File: config.mk
export PLATFORM = asap7
export DESIGN_NAME = led_array_arbiter_flat
export DESIGN_NICKNAME = d
export VERILOG_FILES = /design/src/rtl/led_array_arbiter_if.sv /design/src/rtl/led_array_arbiter.sv /design/src/flat_wrapper.sv
export SDC_FILE = /design/constraint.sdc
export NUM_CORES = 1
export LEC_CHECK = 0
export BUFFER_PORTS_ARGS = -buffer_cell BUFx4_ASAP7_75t_R
export CAP_MARGIN = 20
export CELL_PAD_IN_SITES_DETAIL_PLACEMENT = 1
export CELL_PAD_IN_SITES_GLOBAL_PLACEMENT = 2
export CORE_ASPECT_RATIO = 0.75
export CORE_MARGIN = 1
export CORE_UTILIZATION = 40
export CORNER = BC
export DETAILED_ROUTE_END_ITERATION = 10
export PLACE_DENSITY = 0.94
export SYNTH_ARGS = -nofsm -noshare
export SYNTH_HDL_FRONTEND = slang
export SYNTH_SLANG_ARGS = --single-unit
export TNS_END_PERCENT = 20
File: constraint.sdc
# times in ps, capacitances in fF
create_clock -name clk -period 340 [get_ports clk]
set_input_delay 17 -clock clk [delete_from_list [all_inputs] [get_ports clk]]
set_output_delay 17 -clock clk [all_outputs]
set_load 2 [all_outputs]
File: src/rtl/led_array_arbiter_if.sv
// led_array_arbiter_if: request/pattern bus between LED sources and the arbiter.
interface led_array_arbiter_if;
    logic [7:0] i_base_data;
    logic       i_evt_req;
    logic [7:0] i_evt_data;
    logic [3:0] i_evt_count;
    logic       i_alert_req;
    logic [7:0] i_alert_data;
    logic [7:0] o_led_data;
    logic       o_evt_ack;
    logic       o_evt_done;
    logic       o_busy;
    modport slave (
        input  i_base_data, i_evt_req, i_evt_data, i_evt_count, i_alert_req, i_alert_data,
        output o_led_data, o_evt_ack, o_evt_done, o_busy
    );
    modport master (
        output i_base_data, i_evt_req, i_evt_data, i_evt_count, i_alert_req, i_alert_data,
        input  o_led_data, o_evt_ack, o_evt_done, o_busy
    );
endinterface

File: src/rtl/led_array_arbiter.sv
// led_array_arbiter: LED bar arbiter of base pattern, counted event flash and pre-emptive alert blink.
// Optional LED_ARB_BASE_DIM_EN: 25% PWM dimming of the idle base pattern.
module led_array_arbiter #(
    parameter int TICK_DIV       = 50000,
    parameter int HALF_PERIOD_MS = 250
) (
    input logic                clk,
    input logic                rst,
    led_array_arbiter_if.slave bus
);
    localparam int PHASE = TICK_DIV * HALF_PERIOD_MS;
    localparam int CW    = PHASE > 1 ? $clog2(PHASE) : 1;
    typedef enum logic [2:0] {S_IDLE, S_EVT_ON, S_EVT_OFF, S_ALERT_ON, S_ALERT_OFF} state_t;
    state_t        r_state, w_next;
    logic [CW-1:0] r_cnt;
    logic [3:0]    r_rem;
    logic [7:0]    r_evt_data, w_led, w_base;
    logic          w_pe, w_ack, w_done;
    assign w_pe = r_cnt == CW'(PHASE - 1);
`ifdef LED_ARB_BASE_DIM_EN
    logic [1:0] r_dim;
    always_ff @(posedge clk or posedge rst)
        if (rst) r_dim <= 2'd0;
        else r_dim <= r_dim + 2'd1;
    assign w_base = r_dim == 2'd0 ? bus.i_base_data : 8'h00;
`else
    assign w_base = bus.i_base_data;
`endif
    always_comb begin
        w_next = r_state;
        w_ack  = 1'b0;
        w_done = 1'b0;
        case (r_state)
            S_IDLE:
                if (bus.i_alert_req) w_next = S_ALERT_ON;
                else if (bus.i_evt_req) begin
                    w_ack  = 1'b1;
                    w_done = bus.i_evt_count == 4'd0;
                    w_next = bus.i_evt_count == 4'd0 ? S_IDLE : S_EVT_ON;
                end
            S_EVT_ON:
                if (bus.i_alert_req) w_next = S_ALERT_ON;
                else if (w_pe) w_next = S_EVT_OFF;
            S_EVT_OFF:
                if (bus.i_alert_req) w_next = S_ALERT_ON;
                else if (w_pe) begin
                    w_done = r_rem == 4'd1;
                    w_next = r_rem == 4'd1 ? S_IDLE : S_EVT_ON;
                end
            S_ALERT_ON:
                if (w_pe) w_next = S_ALERT_OFF;
            S_ALERT_OFF:
                if (w_pe) w_next = bus.i_alert_req ? S_ALERT_ON : S_IDLE;
            default: w_next = S_IDLE;
        endcase
        // Outputs are computed from the next state so they change on the transition edge
        w_led = w_next == S_IDLE     ? w_base :
                w_next == S_EVT_ON   ? (w_ack ? bus.i_evt_data : r_evt_data) :
                w_next == S_ALERT_ON ? bus.i_alert_data : 8'h00;
    end
    always_ff @(posedge clk or posedge rst) begin
        if (rst) begin
            r_state        <= S_IDLE;
            r_cnt          <= '0;
            r_rem          <= 4'd0;
            r_evt_data     <= 8'h00;
            bus.o_led_data <= 8'h00;
            bus.o_evt_ack  <= 1'b0;
            bus.o_evt_done <= 1'b0;
            bus.o_busy     <= 1'b0;
        end else begin
            r_state <= w_next;
            r_cnt   <= (w_next != r_state || r_state == S_IDLE) ? '0 : r_cnt + CW'(1);
            if (w_ack) begin
                r_rem      <= bus.i_evt_count;
                r_evt_data <= bus.i_evt_data;
            end else if (w_next == S_ALERT_ON || w_done) r_rem <= 4'd0;
            else if (r_state == S_EVT_OFF && w_next == S_EVT_ON) r_rem <= r_rem - 4'd1;
            bus.o_led_data <= w_led;
            bus.o_evt_ack  <= w_ack;
            bus.o_evt_done <= w_done;
            bus.o_busy     <= w_next != S_IDLE;
        end
    end
endmodule

File: src/flat_wrapper.sv
// flat-port wrapper written by rule: the top's interface ports become plain ports
module led_array_arbiter_flat 
#(
    parameter int TICK_DIV       = 50000,
    parameter int HALF_PERIOD_MS = 250
)
  (clk, rst, bus_i_base_data, bus_i_evt_req, bus_i_evt_data, bus_i_evt_count, bus_i_alert_req, bus_i_alert_data, bus_o_led_data, bus_o_evt_ack, bus_o_evt_done, bus_o_busy);
  led_array_arbiter_if bus_i ();
  input logic clk;
  input logic rst;
  input wire logic [$bits(bus_i.i_base_data)-1:0] bus_i_base_data;
  input wire logic [$bits(bus_i.i_evt_req)-1:0] bus_i_evt_req;
  input wire logic [$bits(bus_i.i_evt_data)-1:0] bus_i_evt_data;
  input wire logic [$bits(bus_i.i_evt_count)-1:0] bus_i_evt_count;
  input wire logic [$bits(bus_i.i_alert_req)-1:0] bus_i_alert_req;
  input wire logic [$bits(bus_i.i_alert_data)-1:0] bus_i_alert_data;
  output wire logic [$bits(bus_i.o_led_data)-1:0] bus_o_led_data;
  output wire logic [$bits(bus_i.o_evt_ack)-1:0] bus_o_evt_ack;
  output wire logic [$bits(bus_i.o_evt_done)-1:0] bus_o_evt_done;
  output wire logic [$bits(bus_i.o_busy)-1:0] bus_o_busy;
  assign bus_i.i_base_data = bus_i_base_data;
  assign bus_i.i_evt_req = bus_i_evt_req;
  assign bus_i.i_evt_data = bus_i_evt_data;
  assign bus_i.i_evt_count = bus_i_evt_count;
  assign bus_i.i_alert_req = bus_i_alert_req;
  assign bus_i.i_alert_data = bus_i_alert_data;
  assign bus_o_led_data = bus_i.o_led_data;
  assign bus_o_evt_ack = bus_i.o_evt_ack;
  assign bus_o_evt_done = bus_i.o_evt_done;
  assign bus_o_busy = bus_i.o_busy;
  led_array_arbiter #(.TICK_DIV(TICK_DIV), .HALF_PERIOD_MS(HALF_PERIOD_MS)) u_core (.clk(clk), .rst(rst), .bus(bus_i));
endmodule
# After elaboration in Yosys (flattened, before gate mapping)
# Index checks and enable logic that the tools add are counted.
# op_classes
addsub	2
eq_ne	9
mux	28
reduce_logical	8
# ops
op	count
$mux W8	4
$add A24 B1 Y24 const B	1
$eq A24 B24 Y1 const B	1
$mux W24	1
$mux W3	8
$pmux W3 S5	1
$mux W4	3
$eq A3 B2 Y1 const B	3
$mux W1	9
$eq A3 B1 Y1 const B	2
$logic_not A3 Y1	2
$reduce_bool A3 Y1	2
$eq A4 B1 Y1 const B	1
$logic_not A4 Y1	1
$sub A4 B1 Y4 const B	1
$eq A3 B3 Y1 const B	1
$ne A3 B3 Y1	1
$logic_or A1 B1 Y1	2
$mux W2	1
$pmux W1 S2	1
$logic_and A1 B1 Y1	1
# word_totals
register_bits	50
input_bits	32
out_inout_bits	11
word_cells	55

# Logic depth before layout (Yosys ltp)
# Gate-level depths: netlist (run 1).
# logic_depth
word_depth	10
depth_mapped	10
mapped_depth_nobuf	8

# Least setup slack after synthesis (run 1)
# No wires, ideal clock.
# synth_timing
path_kind	reg-to-reg
start	register u_core.r_cnt[0]
end	register u_core.r_cnt[23]
setup_ps	14.7
arrival_ps	274.5
required_time_ps	325.3
slack_ps	50.8
stages_incl_launch_ff	10
path_buffers	2
period_less_slack_ps	289.2
cell_sequence	DFFASRHQNx1 OR5x1 BUFx6f OR4x1 BUFx6f OR4x2 OR3x2 OR3x1 XOR2x2 OA21x2
# synth_via
elab_chain_len	7
elab_cells_between_ends	12
cone_classes	add/sub: 1; eq/ne: 2; mux: 8; reduce/logical: 1
# synth_rtl
element	line	source
start: declaration	led_array_arbiter.sv:15	logic [CW-1:0] r_cnt;
start signal: assignment	led_array_arbiter.sv:73	r_cnt <= (w_next != r_state || r_state == S_IDLE) ? '0 : r_cnt + CW'(1);
$eq A24 B24 Y1	led_array_arbiter.sv:19	assign w_pe = r_cnt == CW'(PHASE - 1);
$mux W3 (on tied branches)	led_array_arbiter.sv:46, led_array_arbiter.sv:43	
$mux W3 (on tied branches)	led_array_arbiter.sv:45, led_array_arbiter.sv:42	
$pmux W3 S5	led_array_arbiter.sv:33	case (r_state)
$ne A3 B3 Y1	led_array_arbiter.sv:73	
$logic_or A1 B1 Y1	led_array_arbiter.sv:73	
$mux W24 (*)	led_array_arbiter.sv:73	
# Every way passes the cells marked *; elsewhere a longest branch is shown, timed or not.
# A chain may end at the register's enable or synchronous reset.

# Worst setup path after layout (run 1)
# layout_timing
start	register u_core.r_cnt[19]
end	register, netlist name u_core.bus.o_led_data[1]
# layout_via
elab_chain_len	8
elab_cells_between_ends	14
cone_classes	eq/ne: 3; mux: 10; reduce/logical: 1
# layout_rtl
element	line	source
$eq A24 B24 Y1 (*)	led_array_arbiter.sv:19	
$mux W3 (on tied branches)	led_array_arbiter.sv:46, led_array_arbiter.sv:43	
$mux W3 (on tied branches)	led_array_arbiter.sv:45, led_array_arbiter.sv:42	
$pmux W3 S5 (*)	led_array_arbiter.sv:33	
named net u_core.w_next[1]	led_array_arbiter.sv:14	state_t r_state, w_next;
$eq A3 B2 Y1	led_array_arbiter.sv:59	w_next == S_ALERT_ON ? bus.i_alert_data : 8'h00;
$mux W8	led_array_arbiter.sv:59	
$mux W8	led_array_arbiter.sv:58	w_next == S_EVT_ON ? (w_ack ? bus.i_evt_data : r_evt_data) :
$mux W8 (*)	led_array_arbiter.sv:57	w_led = w_next == S_IDLE ? w_base :
named net u_core.w_led[1]	led_array_arbiter.sv:17	logic [7:0] r_evt_data, w_led, w_base;
# Mark *: on every way through the listed nets, which the timed path passes. The rest lies on a longest branch.

==> results of run 1 <==
[cell families after synthesis]
logic type,after synthesis,share of synthesized area (%)
AOI/OAI and AO/OA,77,22.33
xor gates and xnor gates,11,4.371
buffers and inverters,40,5.889
DFF,50,46.97
other,1,0.1084
and+or+nand+nor,84,20.34
[worst min-delay path, cell delays in order]
cell and delay [ps]:
BUFx4_ASAP7_75t_R 16, AND3x1_ASAP7_75t_R 11, OA22x2_ASAP7_75t_R 17
[final cells by class]
class,count,area [sq um],share of cell area [%]
Timing Repair Buffer,73,6.590,13.02
Multi-Input combinational cell,172,18.98,37.51
Tie cell,50,2.187,4.322
Tap cell,62,1.808,3.572
Clock buffer,6,0.5832,1.152
Sequential cell,50,18.95,37.45
Inverter,29,1.341,2.651
Clock inverter,2,0.1604,0.3169
[metal layers]
metal  GRT usage [%]  share of wire, %  vias to the layer above
M7                 0                 0                        -
M6                 0                 0                        0
M5             2.850               4.4                        0
M4             1.841               6.4                       36
M3             14.08                48                      140
M2             17.87                41                     1671
M1                 -                 -                     1131
[Yosys cell counts]
master | n | share of area [%]
OA22x2_ASAP7_75t_R | 11 | 4.0
OR5x1_ASAP7_75t_R | 5 | 1.4
NOR2x1_ASAP7_75t_R | 11 | 2.4
OR4x1_ASAP7_75t_R | 9 | 2.3
OAI22x1_ASAP7_75t_R | 1 | 0.36
DFFASRHQNx1_ASAP7_75t_R | 50 | 47
INVx1_ASAP7_75t_R | 26 | 2.8
AO32x1_ASAP7_75t_R | 3 | 0.87
NAND3x1_ASAP7_75t_R | 2 | 0.79
OR2x4_ASAP7_75t_R | 2 | 0.58
INVx4_ASAP7_75t_R | 1 | 0.22
NOR3x1_ASAP7_75t_R | 1 | 0.40
XNOR2x2_ASAP7_75t_R | 2 | 0.79
OR4x2_ASAP7_75t_R | 2 | 0.58
AO21x1_ASAP7_75t_R | 10 | 2.2
OA211x2_ASAP7_75t_R | 24 | 6.9
NAND2x1_ASAP7_75t_R | 13 | 2.8
OR3x2_ASAP7_75t_R | 1 | 0.25
BUFx2_ASAP7_75t_R | 7 | 1.3
AND3x2_ASAP7_75t_R | 1 | 0.25
AOI22x1_ASAP7_75t_R | 1 | 0.36
BUFx6f_ASAP7_75t_R | 3 | 1.1
OR3x1_ASAP7_75t_R | 11 | 2.4
TIEHIx1_ASAP7_75t_R | 1 | 0.11
XOR2x2_ASAP7_75t_R | 9 | 3.6
AOI211x1_ASAP7_75t_R | 1 | 0.43
AND3x1_ASAP7_75t_R | 13 | 2.8
AND2x2_ASAP7_75t_R | 3 | 0.65
OA31x2_ASAP7_75t_R | 1 | 0.54
AND2x4_ASAP7_75t_R | 1 | 0.36
AND4x1_ASAP7_75t_R | 3 | 0.76
BUFx3_ASAP7_75t_R | 1 | 0.22
AND4x2_ASAP7_75t_R | 1 | 0.29
INVx2_ASAP7_75t_R | 2 | 0.29
AOI21x1_ASAP7_75t_R | 1 | 0.29
OR2x2_ASAP7_75t_R | 3 | 0.65
OR3x4_ASAP7_75t_R | 2 | 0.65
OAI21x1_ASAP7_75t_R | 9 | 2.6
OA21x2_ASAP7_75t_R | 15 | 3.8
[repair_timing]
action	4_1_cts	5_1_grt
hold endpoints to repair	18	5
hold buffers	22	6
resized for setup	0	0
endpoints found under the setup margin	0	0
[power by group]
part	total, mW	internal [mW]	switching (mW)
clock	0.116	0.0427	0.0728
combinational	0.0404	0.0227	0.0177
sequential	0.149	0.149	0.000531
[sequential cells by signal, indices dropped and copies added (netlist names)]
name / cells
u_core.r_rem: 4
u_core.r_evt_data: 8
u_core.bus.o_led_data: 8
u_core.bus.o_busy: 1
u_core.r_state: 3
u_core.bus.o_evt_ack: 1
u_core.r_cnt: 24
u_core.bus.o_evt_done: 1
[cells in the final DEF (no fill, tap or decap), drive strengths merged]
master     synthesis  final
BUF               11     79
DFFASRHQN         50     50
TIEHI              1     50
INV               29     31
OA211             24     24
OA21              15     15
AND3              14     14
OR3               14     14
NAND2             13     13
NOR2              11     11
OA22              11     11
OR4               11     11
AO21              10     10
OAI21              9      9
XOR2               9      9
OR5                5      5
OR2                5      5
AND4               4      4
AND2               4      4
AO32               3      3
NAND3              2      2
XNOR2              2      2
AOI22              1      1
OAI22              1      1
NOR3               1      1
AOI211             1      1
AOI21              1      1
OA31               1      1
[final timing paths]
| path | startpoint | endpoint | slack [ps] | cells past startpoint |
|---|---|---|---|---|
| hold reg to reg | u_core.r_evt_data[7] | u_core.r_evt_data[7] | 52 | 2 |
| max in group asynchronous | rst | u_core.r_rem[0] | 303 | 3 |
| setup reg to reg | u_core.r_cnt[19] | u_core.bus.o_led_data[1] | 34 | 9 |
| min in group asynchronous | rst | u_core.r_cnt[3] | 9 | 3 |
| setup / recovery | u_core.r_cnt[19] | u_core.bus.o_led_data[1] | 34 | 9 |
| hold / removal | bus_i_alert_data[7] | u_core.bus.o_led_data[7] | 2 | 3 |
[metrics by stage]
step                setup WS [ps]  cell area, sq um  util, %  hold WS [ps]
floorplan                   50.83             42.50        -         21.20
global placement            53.99             47.82    49.44         38.82
detailed placement          52.38             47.82    49.44         38.97
CTS                         37.88             50.17    51.87        0.1352
global route                27.03             50.61    52.32      -0.01053
finish                      33.53             50.61    52.32         2.177
==> results_tabular.tex, run 1 <==
\begin{tabular}{lr}
\hline
Metric & Value \\
\hline
\multicolumn{2}{l}{\textbf{Outcome}} \\
Status & completed \\
\multicolumn{2}{l}{\textbf{Worst setup path}} \\
Biggest cell delay along the critical path & 52 ps \\
Delay-heaviest family, CP & simple AND/OR/NAND/NOR gates \\
Nature of the critical path startpoint & register \\
Arrival time worst endpoint & 338 ps \\
Total buffers and inverters traversed by the critical path & 2 \\
Critical path's slowest cell & DFFASRHQNx1\_ASAP7\_75t\_R \\
Worst Setup End Kind & register \\
Data required time of the critical path & 372 ps \\
Critical path, cell by cell & OR3x1 > OR4x1 > OR4x2 > OR4x1 > AND3x2 > INVx4 > OR3x1 > OA22x2 > BUFx2 \\
Worst setup path category & register to register \\
Crit Path Max Fanout & 10 \\
\multicolumn{2}{l}{\textbf{GRT}} \\
Total global routing overflow & 0 \\
Total routing resource utilization after global routing & 7.459\% \\
Global-route wire length before repair & 1370 microns \\
Via count of the first global-routing pass & 2884 \\
Largest net degree at the start of global routing & 51 \\
\multicolumn{2}{l}{\textbf{STA}} \\
Post-route clock skew & 3.493 ps \\
Final critical-path required period & 306.5 ps \\
Final setup viols & 0 \\
Sum Neg Setup Slack & 0 ps \\
Final hold violations & 0 \\
Relative slew margins & 64.62\% \\
Setup repair after global routing missed its margin & no \\
Fmax & 3263 MHz \\
Pins over their slew limit & 0 \\
Ratio of final minimum period to clock period & 90.14\% \\
Worst Max-Slew Pin Slew & 113.2 ps \\
\multicolumn{2}{l}{\textbf{Final layout}} \\
Nets@finish & 413 \\
Filler Cells Inserted & 651 \\
Fraction of final layout cells with drive strength greater than 1 & 42.41\% \\
Antenna Diode Count & 0 \\
Post-synthesis to final-layout area growth & 25.40\% \\
Finished Layout Cells & 444 \\
\multicolumn{2}{l}{\textbf{Yosys}} \\
Yosys warnings & 1 \\
Post-synth cell types & 39 \\
Cell count after synthesis & 263 \\
Average size of a mapped cell & 0.1534 sq um \\
Netlist Area Pre-Place & 40.36 sq um \\
Post-synthesis sequential element count & 50 \\
Share of the yosys chip area belonging to registers & 46.97\% \\
\multicolumn{2}{l}{\textbf{Place}} \\
Number of buffers added on ports & 42 \\
Final weighted congestion in routability-driven placement & 0.5255 \\
Half-perimeter wire length after placement & 600.5 microns \\
Cells after DPL & 408 \\
\multicolumn{2}{l}{\textbf{Clocking}} \\
Cell at the root of the clock tree & BUFx4\_ASAP7\_75t\_R \\
Maximum clock insertion buffer count & 2 \\
Clock tree from TritonCTS & built \\
TritonCTS sink count & 50 \\
Post-CTS Setup Repair Bufs & 0 \\
Clk pin slew, worst setup/hold paths & 21 ps \\
Insertion delay of the later-clocked pin in the worst-skew pair & 44 ps \\
Number of H-tree levels & 2 \\
TritonCTS Buffers & 5 \\
\multicolumn{2}{l}{\textbf{Pwr}} \\
Power density over cell area & 6037 mW/mm\^{}2 \\
Post-layout total power & 0.3055 mW \\
Maximum vdd ir drop & 1.742 mV \\
Reported leakage power & 28.34 nW \\
\multicolumn{2}{l}{\textbf{Die}} \\
Std-Cell Rows & 31 \\
Die width & 13.60 microns \\
I/O pins & 43 \\
Area of the die & 145.5 sq um \\
Initial core utilization & 41.72\% \\
Core Box Area & 96.72 sq um \\
DIE HEIGHT & 10.70 microns \\
\multicolumn{2}{l}{\textbf{Detailed routing}} \\
Post-Route WL & 850 microns \\
DRT antenna net count & 0 \\
Routed length on M2 & 352 microns \\
Detailed-route DRC error count & 0 \\
Total length of routed M3 wires & 406 microns \\
WL/cell & 1.914 microns \\
M4 wire length & 54 microns \\
Vias & 2978 \\
Vias per std cell & 6.707 \\
First drt pass iteration count & 6 \\
Number of design-rule violations left by the first detailed-router iteration & 36 \\
\multicolumn{2}{l}{\textbf{Run}} \\
Maximum Capacitance Violations & 0 \\
\multicolumn{2}{l}{\textbf{Worst hold path}} \\
Class of the tightest hold or removal check & input pin to register \\
\hline
\end{tabular}
(Power assumes the default switching activity.)
==> run 2, diff against run 1 <==
--- a/config.mk
+++ b/config.mk
@@ -5,16 +5,16 @@
 export SDC_FILE = /design/constraint.sdc
 export NUM_CORES = 1
 export LEC_CHECK = 0
-export BUFFER_PORTS_ARGS = -buffer_cell BUFx4_ASAP7_75t_R
 export CAP_MARGIN = 20
 export CELL_PAD_IN_SITES_DETAIL_PLACEMENT = 1
 export CELL_PAD_IN_SITES_GLOBAL_PLACEMENT = 2
 export CORE_ASPECT_RATIO = 0.75
 export CORE_MARGIN = 1
-export CORE_UTILIZATION = 40
+export CORE_UTILIZATION = 43
 export CORNER = BC
 export DETAILED_ROUTE_END_ITERATION = 10
-export PLACE_DENSITY = 0.94
+export DONT_BUFFER_PORTS = 1
+export PLACE_DENSITY = 0.93
 export SYNTH_ARGS = -nofsm -noshare
 export SYNTH_HDL_FRONTEND = slang
 export SYNTH_SLANG_ARGS = --single-unit
==> results_tabular.tex, run 2 (synthesized netlist as in run 1, its figures left out) <==
\begin{tabular}{lr}
\hline
Metric & Value \\
\hline
\multicolumn{2}{l}{\textbf{Outcome}} \\
Status & completed \\
\multicolumn{2}{l}{\textbf{Clocking}} \\
Number of cells upsized or downsized after cts & 0 \\
Number of H-tree levels & 2 \\
Clock tree from TritonCTS & built \\
Insertion delay of the later-clocked pin in the worst-skew pair & 44 ps \\
TritonCTS Buffers & 5 \\
Post-CTS Setup Repair Bufs & 0 \\
Maximum clock insertion buffer count & 2 \\
Clk pin slew, worst setup/hold paths & 22 ps \\
TritonCTS sink count & 50 \\
Cell at the root of the clock tree & BUFx4\_ASAP7\_75t\_R \\
\multicolumn{2}{l}{\textbf{Die}} \\
Die width & 13.19 microns \\
I/O pins & 43 \\
Area of the die & 137.0 sq um \\
DIE HEIGHT & 10.39 microns \\
Core Box Area & 90.10 sq um \\
Initial core utilization & 44.79\% \\
Std-Cell Rows & 30 \\
\multicolumn{2}{l}{\textbf{Worst setup path}} \\
Worst setup path category & register to register \\
Arrival time worst endpoint & 356 ps \\
Crit Path Max Fanout & 10 \\
Nature of the critical path startpoint & register \\
Top cell by count, worst path & BUFx2\_ASAP7\_75t\_R \\
Critical path, cell by cell & OR5x1 > OR4x2 > OR4x1 > AND3x2 > INVx4 > OR3x1 > OA22x2 > BUFx2 > BUFx2 \\
Data required time of the critical path & 373 ps \\
Biggest cell delay along the critical path & 57 ps \\
Worst Setup End Kind & register \\
Critical path's slowest cell & DFFASRHQNx1\_ASAP7\_75t\_R \\
\multicolumn{2}{l}{\textbf{STA}} \\
Final critical-path required period & 322.8 ps \\
Setup repair after global routing missed its margin & no \\
Relative slew margins & 61.59\% \\
Ratio of final minimum period to clock period & 94.94\% \\
Fmax & 3098 MHz \\
Final hold violations & 0 \\
Final setup viols & 0 \\
Pins over their slew limit & 0 \\
Worst Max-Slew Pin Slew & 122.9 ps \\
Final worst hold slack & 1.634 ps \\
Post-route clock skew & 3.294 ps \\
Sum Neg Setup Slack & 0 ps \\
\multicolumn{2}{l}{\textbf{GRT}} \\
Total routing resource utilization after global routing & 7.986\% \\
Total global routing overflow & 0 \\
Largest net degree at the start of global routing & 31 \\
Global-route wire length before repair & 1416 microns \\
Via count of the first global-routing pass & 2922 \\
\multicolumn{2}{l}{\textbf{Detailed routing}} \\
Detailed-route DRC error count & 0 \\
First drt pass iteration count & 4 \\
WL/cell & 2.009 microns \\
Post-Route WL & 884 microns \\
DRT antenna net count & 0 \\
Vias per std cell & 6.902 \\
Vias & 3037 \\
Number of design-rule violations left by the first detailed-router iteration & 64 \\
\multicolumn{2}{l}{\textbf{Final layout}} \\
Area taken by flip-flops and latches & 18.95 sq um \\
Register name with the most flops & u\_core.r\_cnt \\
Post-synthesis to final-layout area growth & 22.69\% \\
Antenna Diode Count & 0 \\
Filler Cells Inserted & 647 \\
Nets@finish & 411 \\
Fraction of final layout cells with drive strength greater than 1 & 42.11\% \\
Max reg flops & 24 \\
Most frequent cells in the layout & BUFx2\_ASAP7\_75t\_R, DFFASRHQNx1\_ASAP7\_75t\_R, TIEHIx1\_ASAP7\_75t\_R, INVx1\_ASAP7\_75t\_R, OA211x2\_ASAP7\_75t\_R \\
Top Registers & u\_core.r\_cnt: 24 flops, u\_core.bus.o\_led\_data: 8 flops, u\_core.r\_evt\_data: 8 flops \\
Multi-input logic area & 18.98 sq um \\
Most common cell after layout, fill and taps aside & BUFx2\_ASAP7\_75t\_R \\
\multicolumn{2}{l}{\textbf{Pwr}} \\
Maximum vdd ir drop & 3.391 mV \\
Net switching power of the design & 0.09478 mW \\
Portion of total power attributed to the clock network & 41.8\% \\
Int Pwr & 0.2169 mW \\
Reported leakage power & 27.45 nW \\
Net Sw Frac & 30.41\% \\
Share of power burned in registers & 48.0\% \\
Power density over cell area & 6295 mW/mm\^{}2 \\
Share of power burned in combinational logic & 10.3\% \\
\multicolumn{2}{l}{\textbf{Place}} \\
Final weighted congestion in routability-driven placement & 0.5383 \\
Half-perimeter wire length after placement & 571.3 microns \\
Number of buffers added on ports & 0 \\
\multicolumn{2}{l}{\textbf{Run}} \\
Maximum Capacitance Violations & 0 \\
\multicolumn{2}{l}{\textbf{Worst hold path}} \\
Class of the tightest hold or removal check & input pin to register \\
\hline
\end{tabular}
[run 2: cell types whose count changed in the layout (fill, tap and decap cells not counted)]
cell / before / now
BUFx8_ASAP7_75t_R: 0 / 1
BUFx2_ASAP7_75t_R: 29 / 68
INVx4_ASAP7_75t_R: 2 / 1
CKINVDCx5p33_ASAP7_75t_R: 0 / 1
BUFx4_ASAP7_75t_R: 47 / 5
[run 2: worst paths after layout]
check / start / end / slack (ps) / cells past startpoint
hold reg to reg: u_core.r_rem[3] / u_core.r_rem[3] / 56 / 2
max in group asynchronous: rst / u_core.r_rem[2] / 251 / 4
setup / recovery: u_core.r_cnt[0] / u_core.bus.o_led_data[1] / 17 / 9
min in group asynchronous: rst / u_core.bus.o_led_data[2] / 8 / 3
setup reg to reg: u_core.r_cnt[0] / u_core.bus.o_led_data[1] / 17 / 9
hold / removal: bus_i_evt_count[0] / u_core.r_rem[0] / 2 / 3
[run 2: area by class of cell]
| cell class | instances | area share [%] |
|---|---|---|
| multi-input cells | 172 | 38.34 |
| flip-flops and latches | 50 | 38.28 |
| repair buffers | 71 | 10.54 |
| tie cells | 50 | 4.417 |
| well taps | 60 | 3.534 |
| inverters | 29 | 2.709 |
| clock buffers | 6 | 1.384 |
| clock inverters | 2 | 0.7951 |
[run 2: metal layers]
metal / track usage [%] / vias up / routed length [microns] / share of wire, %
M7: 0 / - / 0 / 0
M6: 0 / 0 / 0 / 0
M5: 2.302 / 0 / 29 / 3.3
M4: 2.875 / 32 / 87 / 9.8
M3: 15.15 / 185 / 421 / 48
M2: 18.86 / 1693 / 345 / 39
M1: - / 1127 / - / -
[run 2: critical path, delay by kind of cell (launching register included)]
kind / cells / cell delay (ps)
flops: 1 / 57
buf+inv: 3 / 39
compound gates: 1 / 25
simple gates: 5 / 185
[run 2: power by group through the flow]
stage          Sequential (mW)  Combinational, mW  Clock (mW)
4_1_cts                  0.149             0.0312       0.131
3_5_place_dp             0.154             0.0168           0
3_3_place_gp             0.154             0.0167           0
2_1_floorplan            0.155             0.0151           0
5_1_grt                  0.150             0.0338       0.137
6_report                 0.149             0.0320       0.130
[run 2: through the flow]
stage / setup WS (ps) / power (mW) / instances / util, % / instance area, sq um
CTS: 24.74 / 0.3117 / 440 / 54.95 / 49.51
finish: 17.21 / 0.3117 / 440 / 54.95 / 49.51
global placement: 53.96 / 0.1710 / 364 / 48.25 / 43.48
floorplan: 50.83 / 0.1697 / 312 / - / 42.50
global route: 11.64 / 0.3204 / 440 / 54.95 / 49.51
detailed placement: 51.95 / 0.1711 / 364 / 48.25 / 43.48
[run 2: repair_timing]
| action | CTS | global route |
|---|---|---|
| hold buffers | 68 | 0 |
| hold endpoints to repair | 41 | 0 |
| endpoints found under the setup margin | 0 | 0 |
==> run 3, diff against run 2 <==
--- a/config.mk
+++ b/config.mk
@@ -14,7 +14,7 @@
 export CORNER = BC
 export DETAILED_ROUTE_END_ITERATION = 10
 export DONT_BUFFER_PORTS = 1
-export PLACE_DENSITY = 0.93
+export PLACE_DENSITY_LB_ADDON = 0.1
 export SYNTH_ARGS = -nofsm -noshare
 export SYNTH_HDL_FRONTEND = slang
 export SYNTH_SLANG_ARGS = --single-unit
==> results_tabular.tex, run 3 (synthesized netlist as in run 1, its figures left out) <==
\begin{tabular}{lr}
\hline
Metric & Value \\
\hline
\multicolumn{2}{l}{\textbf{STA}} \\
Final worst hold slack & -1.858 ps \\
Sum Neg Setup Slack & 0 ps \\
Fmax & 3112 MHz \\
Worst Max-Slew Pin Slew & 182.1 ps \\
Final hold violations & 4 \\
Final setup slack of the worst path & 18.70 ps \\
Final setup viols & 0 \\
Setup repair after global routing missed its margin & no \\
Post-route clock skew & 3.415 ps \\
Final critical-path required period & 321.3 ps \\
Relative slew margins & 43.09\% \\
Ratio of final minimum period to clock period & 94.50\% \\
Pins over their slew limit & 0 \\
\multicolumn{2}{l}{\textbf{Run}} \\
Maximum Capacitance Violations & 0 \\
\multicolumn{2}{l}{\textbf{Clocking}} \\
Number of cells upsized or downsized after cts & 0 \\
Number of H-tree levels & 2 \\
Post-CTS Setup Repair Bufs & 0 \\
Cell at the root of the clock tree & BUFx4\_ASAP7\_75t\_R \\
Clock tree from TritonCTS & built \\
TritonCTS sink count & 50 \\
Insertion delay of the later-clocked pin in the worst-skew pair & 45 ps \\
Maximum clock insertion buffer count & 2 \\
TritonCTS Buffers & 5 \\
Clk pin slew, worst setup/hold paths & 23 ps \\
\multicolumn{2}{l}{\textbf{Die}} \\
Area of the die & 137.0 sq um \\
Initial core utilization & 44.79\% \\
Die width & 13.19 microns \\
DIE HEIGHT & 10.39 microns \\
Core Box Area & 90.10 sq um \\
I/O pins & 43 \\
Std-Cell Rows & 30 \\
\multicolumn{2}{l}{\textbf{Worst setup path}} \\
Worst setup path category & register to register \\
Data required time of the critical path & 373 ps \\
Cell depth of the worst setup path & 9 \\
Crit Path Max Fanout & 10 \\
Number of cells traversed by the worst register-to-register path & 9 \\
Delay-heaviest family, CP & simple AND/OR/NAND/NOR gates \\
Critical path's slowest cell & DFFASRHQNx1\_ASAP7\_75t\_R \\
Worst Setup End Kind & register \\
Critical path, cell by cell & OR5x1 > OR4x2 > OR4x1 > AND3x2 > INVx4 > OR3x1 > OA22x2 > BUFx2 > BUFx2 \\
Setup slack of the worst register-to-register path & 19 ps \\
Top cell by count, worst path & BUFx2\_ASAP7\_75t\_R \\
Origin of the critical flop-to-flop path & u\_core.r\_cnt[0] \\
Total buffers and inverters traversed by the critical path & 3 \\
Arrival time worst endpoint & 354 ps \\
Destination of the worst register-to-register timing path & u\_core.bus.o\_led\_data[5] \\
Origin of the worst setup path & u\_core.r\_cnt[0] \\
End point of the critical path & u\_core.bus.o\_led\_data[5] \\
Nature of the critical path startpoint & register \\
Biggest cell delay along the critical path & 57 ps \\
\multicolumn{2}{l}{\textbf{Final layout}} \\
Nets@finish & 410 \\
Antenna Diode Count & 0 \\
Post-synthesis to final-layout area growth & 22.33\% \\
Register name with the most flops & u\_core.r\_cnt \\
Max reg flops & 24 \\
Area taken by flip-flops and latches & 18.95 sq um \\
Most frequent cells in the layout & BUFx2\_ASAP7\_75t\_R, DFFASRHQNx1\_ASAP7\_75t\_R, TIEHIx1\_ASAP7\_75t\_R, INVx1\_ASAP7\_75t\_R, OA211x2\_ASAP7\_75t\_R \\
Multi-input logic area & 18.98 sq um \\
Most common cell after layout, fill and taps aside & BUFx2\_ASAP7\_75t\_R \\
Fraction of final layout cells with drive strength greater than 1 & 41.95\% \\
Top Registers & u\_core.r\_cnt: 24 flops, u\_core.bus.o\_led\_data: 8 flops, u\_core.r\_evt\_data: 8 flops \\
Filler Cells Inserted & 653 \\
\multicolumn{2}{l}{\textbf{GRT}} \\
Total routing resource utilization after global routing & 8.095\% \\
Global-route wire length before repair & 1432 microns \\
Largest net degree at the start of global routing & 29 \\
Total global routing overflow & 0 \\
Via count of the first global-routing pass & 2833 \\
\multicolumn{2}{l}{\textbf{Detailed routing}} \\
WL/cell & 2.002 microns \\
Vias & 3017 \\
Number of design-rule violations left by the first detailed-router iteration & 90 \\
First drt pass iteration count & 4 \\
Detailed-route DRC error count & 0 \\
Vias per std cell & 6.872 \\
DRT antenna net count & 0 \\
Post-Route WL & 879 microns \\
\multicolumn{2}{l}{\textbf{Place}} \\
Half-perimeter wire length after placement & 578.8 microns \\
Final weighted congestion in routability-driven placement & 0.5341 \\
Number of buffers added on ports & 0 \\
Pre-CTS setup slack & 50.96 ps \\
\multicolumn{2}{l}{\textbf{Pwr}} \\
Maximum vdd ir drop & 3.471 mV \\
Power density over cell area & 6141 mW/mm\^{}2 \\
Reported leakage power & 27.36 nW \\
\multicolumn{2}{l}{\textbf{Outcome}} \\
Status & complete, but fails checks \\
Violations in the final reports & negative hold slack \\
\multicolumn{2}{l}{\textbf{Worst hold path}} \\
Class of the tightest hold or removal check & input pin to asynchronous set/reset pin \\
\hline
\end{tabular}
==> run 3: cell count changes in the layout (fill, tap and decap cells not counted) <==
cell               change
BUFx2_ASAP7_75t_R      -1
INVx3_ASAP7_75t_R      -1
BUFx8_ASAP7_75t_R      -1
INVx4_ASAP7_75t_R      +2
==> run 3: how the worst min path moves through the flow <==
stage / from / endpoint / slack (ps)
after floorplan: bus_i_evt_data[7] / u_core.r_evt_data[7] / 21
after global placement: bus_i_base_data[2] / u_core.bus.o_led_data[2] / 22
after detailed placement: bus_i_base_data[1] / u_core.bus.o_led_data[1] / 22
after CTS: bus_i_evt_count[1] / u_core.r_rem[1] / 0.3
after global routing: bus_i_evt_count[1] / u_core.r_rem[1] / 1
final: rst / u_core.r_cnt[8] / -2
==> run 3: area by class of cell <==
class / count / share of cell area [%]
Clock inverter: 3 / 1.004
Inverter: 29 / 2.717
Sequential cell: 50 / 38.39
Clock buffer: 5 / 1.034
Tie cell: 50 / 4.430
Tap cell: 60 / 3.544
Multi-Input combinational cell: 172 / 38.45
Timing Repair Buffer: 70 / 10.43
==> run 3: power breakdown <==
| part | internal (mW) | switching, mW |
|---|---|---|
| Sequential | 0.149 | 0.000549 |
| Clock | 0.0424 | 0.0800 |
| Combinational | 0.0143 | 0.0171 |
| Total | 0.206 | 0.0976 |
==> run 3: repair_timing <==
action / in CTS / in global routing
hold buffers: 67 / 0
endpoints found under the setup margin: 0 / 0
endpoints found under the hold margin: 21 / 0
==> run 3: per-stage QoR <==
stage               instances  cell area (sq um)  util [%]  hold WS, ps  total power, mW
floorplan                 312              42.50         -        21.20           0.1697
global placement          364              43.48     48.25        22.04           0.1711
detailed placement        364              43.48     48.25        22.11           0.1712
CTS                       439              49.37     54.79       0.3420           0.3060
global route              439              49.37     54.79        1.465           0.3141
finish                    439              49.37     54.79       -1.858           0.3031
==> run 3: worst reg2reg max path: stages (launching register included) <==
cell and delay [ps]:
DFFASRHQNx1_ASAP7_75t_R 57, OR5x1_ASAP7_75t_R 52, OR4x2_ASAP7_75t_R 47, OR4x1_ASAP7_75t_R 32, AND3x2_ASAP7_75t_R 23, INVx4_ASAP7_75t_R 15, OR3x1_ASAP7_75t_R 33, OA22x2_ASAP7_75t_R 26
BUFx2_ASAP7_75t_R 13, BUFx2_ASAP7_75t_R 12
==> run 3: routing by layer <==
layer,GRT usage [%],up-vias,routed length [microns],share of wire [%]
M7,0,-,0,0
M6,0,0,0,0
M5,2.060,0,25,2.8
M4,2.731,31,67,7.6
M3,14.52,135,402,46
M2,20.49,1726,384,44
M1,-,1125,-,-
